--- src/rtl/mioc_dram_seq_pkg.sv ---
// Shared types and default timing for the MIOC DRAM strobe sequencer.
// The FSM encoding and counter width are fixed here so the counter and the top agree.
package mioc_dram_seq_pkg;

   localparam int CNT_W = 4;

   typedef logic [CNT_W-1:0] cnt_t;

   typedef enum logic [2:0] {
      ST_IDLE = 3'd0,
      ST_RAS  = 3'd1,
      ST_MUXW = 3'd2,
      ST_CAS  = 3'd3,
      ST_PRE  = 3'd4,
      ST_REF  = 3'd5
   } state_t;

   // Refresh walks the shared counter through the three access phases in turn.
   typedef enum logic [1:0] {
      RP_ROW = 2'd0,
      RP_MUX = 2'd1,
      RP_CAS = 2'd2
   } ref_ph_t;

   localparam int DEF_NBANK    = 2;
   localparam int DEF_BANK_W   = 1;
   localparam int DEF_RAS2MUX  = 1;
   localparam int DEF_MUX2CAS  = 1;
   localparam int DEF_CAS_W    = 2;
   localparam int DEF_PRECHG   = 2;
   localparam int DEF_WAIT_CYC = 0;

   // A phase of N cycles loads N-1; the counter reads zero on its last cycle.
   function automatic cnt_t cyc2cnt(input int cyc);
      return cnt_t'(cyc - 1);
   endfunction

endpackage

--- src/rtl/mioc_dram_seq_dly_cnt.sv ---
// Shared phase timer: load on state entry, count down to zero and hold there.
// done_o is high on the last cycle of the loaded phase.
module mioc_dram_seq_dly_cnt
   import mioc_dram_seq_pkg::*;
(
   input  logic clk_i,
   input  logic rst_n_i,
   input  logic ld_i,
   input  cnt_t val_i,
   output logic done_o
);

   cnt_t cnt_q;

   always_ff @(posedge clk_i or negedge rst_n_i) begin
      if (!rst_n_i) begin
         cnt_q <= '0;
      end else if (ld_i) begin
         cnt_q <= val_i;
      end else if (cnt_q != '0) begin
         cnt_q <= cnt_q - cnt_t'(1);
      end
   end

   assign done_o = (cnt_q == '0);

endmodule

--- src/rtl/mioc_dram_seq.sv ---
// DRAM strobe sequencer: RAS/MUX/CAS/WAIT from the buffered Z80 bus, RAS-only refresh,
// and the 6801 DMA bus-request handshake. All outputs are registered.
module mioc_dram_seq
   import mioc_dram_seq_pkg::*;
#(
   parameter int NBANK    = DEF_NBANK,
   parameter int BANK_W   = DEF_BANK_W,
   parameter int RAS2MUX  = DEF_RAS2MUX,
   parameter int MUX2CAS  = DEF_MUX2CAS,
   parameter int CAS_W    = DEF_CAS_W,
   parameter int PRECHG   = DEF_PRECHG,
   parameter int WAIT_CYC = DEF_WAIT_CYC
) (
   input  logic              b_phi_i,
   input  logic              rst_n_i,
   input  logic              bmreq_n_i,
   input  logic              brfsh_n_i,
   input  logic              brd_n_i,
   input  logic              n_bwr_i,
   input  logic              bm1_n_i,
   input  logic [BANK_W-1:0] bank_i,
   input  logic              dma_n_i,
   input  logic              busak_n_i,
   output logic              ras_n_o,
   output logic              mux_o,
   output logic [NBANK-1:0]  cas_n_o,
   output logic              wait_n_o,
   output logic              busrq_n_o,
   output logic              busy_o
);

   state_t              state_q, state_d;
   ref_ph_t             ref_ph_q, ref_ph_d;

   logic                bmreq_q, bmreq_hist_q;
   logic                brfsh_q, brd_q, bwr_q, bm1_q, dma_q;
   logic                pend_q, pend_ref_q;
   logic [BANK_W-1:0]   bank_q;
   cnt_t                wait_cnt_q;

   logic                ras_n_q, mux_q, wait_n_q, busrq_n_q, busy_q;
   logic [NBANK-1:0]    cas_n_q;

   logic                fell, rd_wr;
   logic                start_req, start_ref;
   logic                cnt_ld, cnt_done;
   cnt_t                cnt_val;
   logic [NBANK-1:0]    cas_sel;

   // Bus acknowledge is status only; strobe timing never depends on it.
   logic                unused_busak;
   assign unused_busak = busak_n_i;

   assign fell  = bmreq_hist_q & ~bmreq_q;
   assign rd_wr = ~brd_q | ~bwr_q;

   // An out-of-range bank leaves every CAS bit idle but keeps the timing.
   always_comb begin
      cas_sel = '0;
      for (int b = 0; b < NBANK; b++) begin
         if (int'(bank_q) == b) cas_sel[b] = 1'b1;
      end
   end

   mioc_dram_seq_dly_cnt u_cnt (
      .clk_i   (b_phi_i),
      .rst_n_i (rst_n_i),
      .ld_i    (cnt_ld),
      .val_i   (cnt_val),
      .done_o  (cnt_done)
   );

   always_comb begin
      // NOTE: every signal written here gets a default first, so no path can infer a latch.
      state_d   = state_q;
      ref_ph_d  = ref_ph_q;
      cnt_ld    = 1'b0;
      cnt_val   = '0;
      start_req = 1'b0;
      start_ref = 1'b0;

      case (state_q)
         ST_IDLE: begin
            if (fell) begin
               start_req = 1'b1;
               start_ref = ~brfsh_q;
            end
         end
         ST_RAS: begin
            if (cnt_done) begin
               state_d = ST_MUXW;
               cnt_ld  = 1'b1;
               cnt_val = cyc2cnt(MUX2CAS);
            end
         end
         ST_MUXW: begin
            if (cnt_done && rd_wr) begin
               state_d = ST_CAS;
               cnt_ld  = 1'b1;
               cnt_val = cyc2cnt(CAS_W);
            end else if (bmreq_q && !rd_wr) begin
               state_d = ST_PRE;
               cnt_ld  = 1'b1;
               cnt_val = cyc2cnt(PRECHG);
            end
         end
         ST_CAS: begin
            if (cnt_done) begin
               state_d = ST_PRE;
               cnt_ld  = 1'b1;
               cnt_val = cyc2cnt(PRECHG);
            end
         end
         ST_PRE: begin
            if (cnt_done) begin
               if (pend_q) begin
                  start_req = 1'b1;
                  start_ref = pend_ref_q;
               end else if (fell) begin
                  start_req = 1'b1;
                  start_ref = ~brfsh_q;
               end else begin
                  state_d = ST_IDLE;
               end
            end
         end
         ST_REF: begin
            if (cnt_done) begin
               cnt_ld = 1'b1;
               case (ref_ph_q)
                  RP_ROW: begin
                     ref_ph_d = RP_MUX;
                     cnt_val  = cyc2cnt(MUX2CAS);
                  end
                  RP_MUX: begin
                     ref_ph_d = RP_CAS;
                     cnt_val  = cyc2cnt(CAS_W);
                  end
                  default: begin
                     state_d = ST_PRE;
                     cnt_val = cyc2cnt(PRECHG);
                  end
               endcase
            end
         end
         default: state_d = ST_IDLE;
      endcase

      // Both an access and a refresh open with the row phase.
      if (start_req) begin
         state_d  = start_ref ? ST_REF : ST_RAS;
         ref_ph_d = RP_ROW;
         cnt_ld   = 1'b1;
         cnt_val  = cyc2cnt(RAS2MUX);
      end
   end

   // History resets to "low seen" so a request held low through reset never restarts.
   always_ff @(posedge b_phi_i or negedge rst_n_i) begin
      if (!rst_n_i) begin
         state_q      <= ST_IDLE;
         ref_ph_q     <= RP_ROW;
         bmreq_q      <= 1'b0;
         bmreq_hist_q <= 1'b0;
         brfsh_q      <= 1'b1;
         brd_q        <= 1'b1;
         bwr_q        <= 1'b1;
         bm1_q        <= 1'b1;
         dma_q        <= 1'b1;
         pend_q       <= 1'b0;
         pend_ref_q   <= 1'b0;
         bank_q       <= '0;
         wait_cnt_q   <= '0;
         ras_n_q      <= 1'b1;
         mux_q        <= 1'b0;
         cas_n_q      <= '1;
         wait_n_q     <= 1'b1;
         busrq_n_q    <= 1'b1;
         busy_q       <= 1'b0;
      end else begin
         // NOTE: non-blocking throughout, so every register here sees pre-edge values.
         bmreq_q      <= bmreq_n_i;
         bmreq_hist_q <= bmreq_q;
         brfsh_q      <= brfsh_n_i;
         brd_q        <= brd_n_i;
         bwr_q        <= n_bwr_i;
         bm1_q        <= bm1_n_i;
         dma_q        <= dma_n_i;
         state_q      <= state_d;
         ref_ph_q     <= ref_ph_d;

         if (start_req) begin
            pend_q <= 1'b0;
            if (!start_ref) bank_q <= bank_i;
         end else if (fell && state_q != ST_IDLE && !pend_q) begin
            pend_q     <= 1'b1;
            pend_ref_q <= ~brfsh_q;
         end

         ras_n_q <= (state_d == ST_IDLE) || (state_d == ST_PRE);
         mux_q   <= (state_d == ST_MUXW) || (state_d == ST_CAS);
         cas_n_q <= (state_d == ST_CAS) ? ~cas_sel : '1;
         busy_q  <= (state_d != ST_IDLE);

         if (WAIT_CYC > 0 && start_req && !start_ref && !bm1_q) begin
            wait_n_q   <= 1'b0;
            wait_cnt_q <= cyc2cnt(WAIT_CYC);
         end else if (!wait_n_q) begin
            if (wait_cnt_q == '0) wait_n_q <= 1'b1;
            else                  wait_cnt_q <= wait_cnt_q - cnt_t'(1);
         end

         // Bus request drops at once but is only released outside an active cycle.
         if (!dma_q) begin
            busrq_n_q <= 1'b0;
         end else if (state_q == ST_IDLE || state_q == ST_PRE) begin
            busrq_n_q <= 1'b1;
         end
      end
   end

   assign ras_n_o   = ras_n_q;
   assign mux_o     = mux_q;
   assign cas_n_o   = cas_n_q;
   assign wait_n_o  = wait_n_q;
   assign busrq_n_o = busrq_n_q;
   assign busy_o    = busy_q;

endmodule
--- config.mk ---
export PLATFORM = asap7
export DESIGN_NAME = mioc_dram_seq
export DESIGN_NICKNAME = d
export VERILOG_FILES = /design/src/rtl/mioc_dram_seq_pkg.sv /design/src/rtl/mioc_dram_seq_dly_cnt.sv /design/src/rtl/mioc_dram_seq.sv
export SDC_FILE = /design/constraint.sdc
export NUM_CORES = 1
export LEC_CHECK = 0
export ABC_AREA = 1
export CORE_UTILIZATION = 34
export CORNER = TC
export CTS_BUF_LIST = BUFx16f_ASAP7_75t_R
export CTS_CLUSTER_SIZE = 8
export DETAILED_ROUTE_END_ITERATION = 8
export DONT_BUFFER_PORTS = 1
export PLACE_DENSITY_LB_ADDON = 0.15
export REMOVE_ABC_BUFFERS = 1
export SLEW_MARGIN = 0
export SYNTH_ARGS = -nofsm -noshare
export SYNTH_HDL_FRONTEND = slang
export SYNTH_SLANG_ARGS = --single-unit
--- constraint.sdc ---
# times in ps, capacitances in fF
create_clock -name b_phi_i -period 870 [get_ports b_phi_i]
set_input_delay 0 -clock b_phi_i [delete_from_list [all_inputs] [get_ports b_phi_i]]
set_output_delay 0 -clock b_phi_i [all_outputs]
set_load 1 [all_outputs]
==> results.sh, run 1 <==
export IMPL_die_height_um=9.947
export IMPL_worstMarginPinSlew_ps=136.2
export IMPL_viasPerCell=5.202
export IMPL_status="finished, violations left"
export IMPL_totalWireLength_um=326
export IMPL_dr_wl_m4_um=18
export IMPL_cts_resized_gates=0
export IMPL_period_minus_slack_ps=305.3
export IMPL_root_buffer="BUFx16f"
export IMPL_post_cts_setup_buffers=0
export IMPL_path_clk_slew_ps=13
export IMPL_hold_slack_ps=-0.7473
export IMPL_grt_pass1_wl_um=566
export IMPL_synthToLayoutAreaGrowth_pct=26.61
export IMPL_slew_headroom_pct=57.44
export IMPL_numCtsBuffers=3
export IMPL_hold_buffers=25
export IMPL_drc_errors=0
export IMPL_hold_class="in2async"
export IMPL_maxSlewViolCount=0
export IMPL_fin_setup_tns_ps=0
export IMPL_netlist_instances=144
export IMPL_first_global_vias=1287
export IMPL_clkLatencyLatePin_ps=38
export IMPL_final_cell_mix="DFFASRHQNx1, TIEHIx1, BUFx2"
export IMPL_reg2reg_to="bank_q"
export IMPL_fin_skew_ps=2.269
export IMPL_final_nets=211
export IMPL_max_freq_ghz=3.276
export IMPL_wl_m3_um=170
export IMPL_ys_types=26
export IMPL_first_pass_iters=3
export IMPL_globalRouteTotalUtil_pct=4.439
export IMPL_reg2reg_depth=8
export IMPL_initial_core_util_pct=34.79
export IMPL_endpoint_kind="register"
export IMPL_cp_start_kind="register"
export IMPL_gp_congestion=0.5145
export IMPL_wl_per_cell_um=1.264
export IMPL_rsz0062_at_grt="no"
export IMPL_synth_avg_cell_area_um2=0.1491
export IMPL_finalSetupViolations=0
export IMPL_die_area_um2=98.94
export IMPL_highest_layer="M5"
export IMPL_grt_start_max_net_pins=29
export IMPL_dpl_cell_count=229
export IMPL_drv_cap=0
export IMPL_synth_warnings=1
export IMPL_r2r_start="u_cnt.cnt_q[0]"
export IMPL_p_total_uw=174.5
export IMPL_placed_area_um2=24.35
export IMPL_cp_data_arrival_time_ps=326
export IMPL_vias=1342
export IMPL_dpl_hpwl_um=244.9
export IMPL_reg2reg_slack_ps=565
export IMPL_ys_seq_area_share_pct=49.42
export IMPL_cp_data_required_time_ps=890
export IMPL_crit_start="u_cnt.cnt_q[0]"
export IMPL_leakage_uw=0.01764
export IMPL_io_pins=17
export IMPL_ant_nets=0
export IMPL_instances_no_fill=258
export IMPL_diodes=0
export IMPL_synth_seq_cells=28
export IMPL_rows=29
export IMPL_drive_above_1_share_pct=29.00
export IMPL_finalHoldViolCount=1
export IMPL_power_density_nw_per_um2=6419
export IMPL_clockBufferDepth=2
export IMPL_violations="negative hold slack"
export IMPL_final_cell_area_um2=27.19
export IMPL_detail_route_iter0_violations=16
export IMPL_h_tree_depth=1
export IMPL_syn_cell_area_um2=21.48
export IMPL_clock_sinks=28
export IMPL_core_um2=61.73
export IMPL_cts_tree="built"
export IMPL_die_w_um=9.947
export IMPL_place_port_buffers=0
export IMPL_fin_crit_sh_pct=35.09
export IMPL_ir_drop_v=0.001919
export IMPL_critPathKind="reg2reg"
export IMPL_drt_m2_wl_um=123
export IMPL_grt_overflow_total=0
export IMPL_cp_max_fo=8
==> final cells by class <==
cell class | count | area (um2)
flip-flops and latches | 28 | 10.61
tie cells | 28 | 1.225
clock inverters | 1 | 0.05832
well taps | 58 | 1.691
inverters | 29 | 1.356
fillers | 324 | 34.54
repair buffers | 25 | 1.823
multi-input cells | 86 | 9.462
clock buffers | 3 | 0.9623
==> cells in the mapped netlist <==
library cell  count  area (um2)
INVx2             4      0.2333
AND3x2            1      0.1021
NOR3x1            3      0.4811
OR2x4             1      0.1166
INVx1            24       1.050
XNOR2x2           1      0.1604
XOR2x2            2      0.3208
NOR2x2            3      0.4374
TIEHIx1           1     0.04374
AO21x1            5      0.4374
NOR2x1           11      0.9623
AOI21x1           8      0.9331
AOI211x1          1      0.1750
NAND2x1          18       1.575
NAND2x2           5      0.7290
AND4x2            1      0.1166
OA21x2            4      0.4082
OA211x2           1      0.1166
AND2x2            3      0.2624
NAND3x2           1      0.2916
OAI21x1           7      0.8165
NAND3x1           2      0.3208
INVx3             1     0.07290
DFFASRHQNx1      28       10.61
OR2x2             1     0.08748
AND3x1            7      0.6124
==> critical path, cell delays in order (launching register included) <==
cell         delay (ps)
DFFASRHQNx1          79
NAND2x2              32
NOR2x2               33
NAND2x2              27
AOI21x1              36
NAND2x2              33
NAND2x1              15
OAI21x1               9
BUFx2                19
==> registers in the layout (all words and copies together) (netlist names), 2 cells and up <==
register / count
cas_n_o: 2
ref_ph_q: 2
state_q: 2
u_cnt.cnt_q: 4
wait_cnt_q: 4
==> per-layer routing <==
| layer | global-route usage [%] | vias up |
|---|---|---|
| M1 | - | 528 |
| M2 | 9.545 | 746 |
| M3 | 9.079 | 55 |
| M4 | 1.282 | 13 |
| M5 | 1.726 | 0 |
| M6 | 0 | 0 |
| M7 | 0 | - |
==> per-stage QoR <==
step	worst slack (ps)	util, %
after global routing	550.2	44.05
after CTS	563.1	44.05
after global placement	560.9	39.44
after floorplan	584.7	-
after detailed placement	559.5	39.44
final	564.7	44.05
==> kinds of logic after synthesis <==
family	after synthesis	share of synthesized area, %
DFF	28	49.42
other	1	0.2037
and+or+nand+nor	57	28.38
AOI/OAI and AO/OA	26	13.44
buffers and inverters	29	6.314
xor gates and xnor gates	3	2.240
==> report_power, final <==
| part | total (uW) | internal, uW | switching [uW] |
|---|---|---|---|
| registers | 54.6 | 45.3 | 9.28 |
| clock network | 38.0 | 24.3 | 13.8 |
| logic | 82.0 | 32.7 | 49.2 |
==> worst max path at each step <==
stage	cells past startpoint	slack (ps)	to
2_1_floorplan	7	585	busy_o
3_3_place_gp	7	561	busy_o
3_5_place_dp	7	559	busy_o
4_1_cts	8	563	bank_q
5_1_grt	8	550	bank_q
6_report	8	565	bank_q
(Power assumes the default switching activity.)
==> run 2: changes to the inputs <==
clock period = 260 ps   (was 870 ps; I/O delays follow)
==> run 2 against run 1 <==
The flow now finishes without violations. Count of clock-buffer cells in the layout stayed put. Non-clock buffer count increased by 16. First-iteration DRC count is 6.3% higher. Power increased to 3.7 times the previous value. Sequential power grew to 3.2 times the previous value. Register-to-register slack lost 560 ps. Core utilization rose by 2.3 points. Fmax rose by 21%. Hold slack better by 0.81 ps. Final cell count increased by 5.8%. Die area unchanged. Routed wire length increased by 1.8%.
==> results.sh, run 2 (synthesis results as in run 1) <==
export IMPL_worstMarginPinSlew_ps=140.4
export IMPL_wl_per_cell_um=1.216
export IMPL_totalWireLength_um=332
export IMPL_viasPerCell=4.945
export IMPL_core_um2=61.73
export IMPL_hold_class="in2async"
export IMPL_endpoint_kind="register"
export IMPL_numCtsBuffers=3
export IMPL_period_minus_slack_ps=251.5
export IMPL_finalSetupViolations=0
export IMPL_cp_top_family="simple AND/OR/NAND/NOR gates"
export IMPL_path_buf_inv=1
export IMPL_gp_congestion=0.5137
export IMPL_h_tree_depth=1
export IMPL_cpPeakStageDelay_ps=68
export IMPL_grt_pass1_wl_um=577
export IMPL_first_pass_iters=2
export IMPL_die_height_um=9.947
export IMPL_detail_route_iter0_violations=17
export IMPL_grt_overflow_total=0
export IMPL_die_area_um2=98.94
export IMPL_final_cell_area_um2=28.59
export IMPL_power_density_nw_per_um2=22320
export IMPL_reg2reg_slack_ps=8
export IMPL_critPathKind="reg2reg"
export IMPL_maxSlewViolCount=0
export IMPL_wl_m3_um=169
export IMPL_fin_crit_sh_pct=96.75
export IMPL_ir_drop_v=0.004918
export IMPL_top_regs="u_cnt.cnt_q x4, wait_cnt_q x4"
export IMPL_cts_resized_gates=0
export IMPL_leakage_uw=0.01979
export IMPL_drt_m2_wl_um=133
export IMPL_cp_data_required_time_ps=279
export IMPL_io_pins=17
export IMPL_initial_core_util_pct=34.79
export IMPL_cp_max_fo=5
export IMPL_fin_skew_ps=1.772
export IMPL_globalRouteTotalUtil_pct=4.513
export IMPL_dr_wl_m4_um=16
export IMPL_instances_no_fill=273
export IMPL_slowest_stage="DFFASRHQNx1"
export IMPL_dpl_hpwl_um=249.4
export IMPL_grt_start_max_net_pins=29
export IMPL_vias=1350
export IMPL_fillers=304
export IMPL_synthToLayoutAreaGrowth_pct=33.13
export IMPL_drive_above_1_share_pct=33.95
export IMPL_hold_slack_ps=0.06702
export IMPL_placed_area_um2=25.54
export IMPL_root_buffer="BUFx16f"
export IMPL_max_freq_ghz=3.975
export IMPL_path_clk_slew_ps=12
export IMPL_rows=29
export IMPL_status="finished, final reports clean"
export IMPL_cts_tree="built"
export IMPL_crit_top_cell="NAND2x2"
export IMPL_drv_cap=0
export IMPL_die_w_um=9.947
export IMPL_dpl_cell_count=242
export IMPL_cp_start_kind="register"
export IMPL_diodes=0
export IMPL_finalHoldViolCount=0
export IMPL_clkLatencyLatePin_ps=37
export IMPL_final_cell_mix="DFFASRHQNx1, TIEHIx1, BUFx2"
export IMPL_clock_sinks=28
export IMPL_cp_data_arrival_time_ps=270
export IMPL_place_port_buffers=0
export IMPL_drc_errors=0
export IMPL_first_global_vias=1331
export IMPL_final_nets=227
export IMPL_ant_nets=0
export IMPL_final_core_util_pct=46.32
export IMPL_cp_cell_sequence="NAND2x2, NOR2x2, NAND2x2, AOI21x1, BUFx3, NOR2x1, AND3x1"
export IMPL_clockBufferDepth=2
export IMPL_fin_setup_tns_ps=0
export IMPL_slew_headroom_pct=56.11
-- run 2: cell types whose count changed in the layout (fill, tap and decap cells not counted) --
cell    change
INVx2       -1
BUFx6f      +1
BUFx3      +15
-- run 2: metrics by stage --
| step | setup slack [ps] | total power [uW] |
|---|---|---|
| 2_1_floorplan | -25.29 | 425.6 |
| 3_3_place_gp | 6.455 | 493.6 |
| 3_5_place_dp | 4.984 | 495.8 |
| 4_1_cts | 4.900 | 632.2 |
| 5_1_grt | -0.2026 | 662.9 |
| 6_report | 8.453 | 638.3 |
-- run 2: power breakdown --
group | total, uW | internal [uW] | switching [uW] | leakage, uW
clock | 123 | 80.2 | 42.9 | 0.00153
combinational | 342 | 156 | 186 | 0.0135
sequential | 173 | 151 | 21.3 | 0.00472
total | 638 | 388 | 251 | 0.0198
-- run 2: final cells by class --
type / count / area (um2) / share of cell area (%)
clock buffers: 3 / 0.9623 / 3.366
multi-input cells: 86 / 9.462 / 33.10
well taps: 58 / 1.691 / 5.915
tie cells: 28 / 1.225 / 4.284
repair buffers: 41 / 3.281 / 11.47
flip-flops and latches: 28 / 10.61 / 37.12
inverters: 29 / 1.356 / 4.742
-- run 2: path summary, 6_finish.rpt --
kind,startpoint,endpoint,cells past startpoint
max in group asynchronous,rst_n_i,bwr_q,2
worst min-delay path,rst_n_i,busy_o,2
worst min register to register,dma_q,busrq_n_o,1
worst max-delay path,u_cnt.cnt_q[0],u_cnt.cnt_q[2],7
worst max register to register,u_cnt.cnt_q[0],u_cnt.cnt_q[2],7
min in group b_phi_i,bank_i,bank_q,5
-- run 2: timing repair --
action / in CTS / in global routing
setup buffers: 0 / 3
hold endpoints to repair: 34 / 0
hold buffers: 25 / 0
endpoints found under the setup margin: 0 / 2
-- run 2: routing by layer --
metal	GRT usage (%)	up-vias	share of wire, %
M3	9.429	34	51
M7	0	-	0
M5	1.769	0	3.9
M6	0	0	0
M4	1.406	13	4.8
M1	-	559	-
M2	9.367	744	40
==> run 3: changes to the inputs <==
CORE_MARGIN = 3   (was default)
SLEW_MARGIN = default   (was 0)
==> run 3 against run 2 <==
The flow now finishes with violations (negative hold slack). Routed wire length increased by 9.0%. Sequential power is essentially flat. Critical endpoint is now busy_o. Largest cell class unchanged. Power is 0.52% lower.
==> results.sh, run 3 (synthesis results as in run 1) <==
export IMPL_io_pins=17
export IMPL_vias=1383
export IMPL_finalSetupViolations=0
export IMPL_hold_class="in2async"
export IMPL_grt_start_max_net_pins=29
export IMPL_crit_start="state_q[2]"
export IMPL_status="finished, violations left"
export IMPL_drc_errors=0
export IMPL_h_tree_depth=1
export IMPL_rows=28
export IMPL_reg2reg_to="busy_o"
export IMPL_reg2reg_depth=7
export IMPL_endpoint_kind="register"
export IMPL_grt_overflow_total=0
export IMPL_fin_setup_tns_ps=0
export IMPL_diodes=0
export IMPL_initial_core_util_pct=36.03
export IMPL_power_density_nw_per_um2=22180
export IMPL_die_area_um2=194.5
export IMPL_totalWireLength_um=362
export IMPL_clock_sinks=28
export IMPL_die_w_um=13.95
export IMPL_violations="negative hold slack"
export IMPL_leakage_uw=0.01996
export IMPL_period_minus_slack_ps=255.3
export IMPL_highest_layer="M5"
export IMPL_worstMarginPinSlew_ps=142.9
export IMPL_drive_above_1_share_pct=34.56
export IMPL_ir_drop_v=0.005228
export IMPL_root_buffer="BUFx16f"
export IMPL_ant_nets=0
export IMPL_cp_max_fo=5
export IMPL_path_buf_inv=2
export IMPL_numCtsBuffers=3
export IMPL_wl_m3_um=172
export IMPL_finalHoldViolCount=3
export IMPL_grt_pass1_wl_um=619
export IMPL_max_freq_ghz=3.917
export IMPL_fin_skew_ps=2.711
export IMPL_r2r_start="state_q[2]"
export IMPL_critPathKind="reg2reg"
export IMPL_dr_wl_m4_um=31
export IMPL_slowest_stage="DFFASRHQNx1"
export IMPL_fin_crit_sh_pct=98.20
export IMPL_synthToLayoutAreaGrowth_pct=33.27
export IMPL_drt_m2_wl_um=140
export IMPL_hold_slack_ps=-4.037
export IMPL_cp_data_arrival_time_ps=274
export IMPL_place_port_buffers=0
export IMPL_top_regs="u_cnt.cnt_q x4, wait_cnt_q x4"
export IMPL_maxSlewViolCount=0
export IMPL_clockBufferDepth=2
export IMPL_die_height_um=13.95
export IMPL_final_core_util_pct=48.02
export IMPL_rsz0062_at_grt="yes"
export IMPL_cp_data_required_time_ps=279
export IMPL_cts_tree="built"
export IMPL_cp_top_family="simple AND/OR/NAND/NOR gates"
export IMPL_critical_path_depth=7
export IMPL_detail_route_iter0_violations=32
export IMPL_drv_cap=0
export IMPL_gp_congestion=0.5390
export IMPL_first_global_vias=1386
export IMPL_dpl_hpwl_um=294.8
export IMPL_final_cell_mix="DFFASRHQNx1, TIEHIx1, BUFx2"
export IMPL_core_um2=59.60
export IMPL_cp_cell_sequence="INVx2, AND3x2, NAND2x2, AOI21x1, BUFx3, NOR3x1, NAND2x2"
export IMPL_slew_headroom_pct=55.34
export IMPL_globalRouteTotalUtil_pct=2.430
export IMPL_cpPeakStageDelay_ps=72
export IMPL_path_clk_slew_ps=13
export IMPL_reg2reg_slack_ps=5
export IMPL_cp_start_kind="register"
export IMPL_crit_top_cell="NAND2x2"
export IMPL_final_cell_area_um2=28.62
export IMPL_first_pass_iters=4
export IMPL_final_nets=228
export IMPL_viasPerCell=5.066
export IMPL_wl_per_cell_um=1.326
export IMPL_placed_area_um2=25.60
export IMPL_clkLatencyLatePin_ps=38
run 3: timing repair:
action,in CTS,in global routing
setup endpoints to repair,0,4
hold endpoints to repair,34,0
setup buffers,0,2
hold buffers,25,0
gates resized for setup,0,0
run 3: where the power goes:
part           switching, uW  internal, uW  total [uW]
clock network           44.6          81.1         126
logic                    185           150         335
registers               22.3           151         174
total                    252           383         635
run 3: worst max-delay path by stage:
stage	to	slack (ps)
floorplan	busy_o	-25
global placement	bank_q	8
detailed placement	u_cnt.cnt_q[2]	3
CTS	u_cnt.cnt_q[2]	4
global route	busy_o	-1
finish	busy_o	5
run 3: through the flow:
stage	hold WS, ps	setup slack (ps)	std cells	total power, uW
floorplan	-26.67	-25.29	171	425.6
global placement	-21.73	7.634	242	495.9
CTS	1.103	4.286	271	633.9
finish	-4.037	4.691	273	634.9
global route	2.846	-0.9601	273	660.6
detailed placement	-21.20	3.325	242	497.7
run 3: worst reg2reg max path: cells and delay by family (launching register included):
family | cells | stage delay (ps)
and+or+nand+nor | 4 | 91
DFF | 1 | 72
AOI/OAI and AO/OA | 1 | 25
buffers and inverters | 2 | 49
run 3: area by class of cell:
class / instances / area (um2)
clock buffers: 3 / 0.9623
repair buffers: 42 / 3.310
multi-input cells: 86 / 9.462
inverters: 29 / 1.356
fillers: 287 / 30.98
clock inverters: 1 / 0.05832
well taps: 56 / 1.633
flip-flops and latches: 28 / 10.61
tie cells: 28 / 1.225
run 3: metal layers:
metal,GRT usage (%),vias up
M6,0,0
M2,4.896,771
M3,4.684,37
M5,1.068,0
M4,1.213,13
M7,0,-
M1,-,562
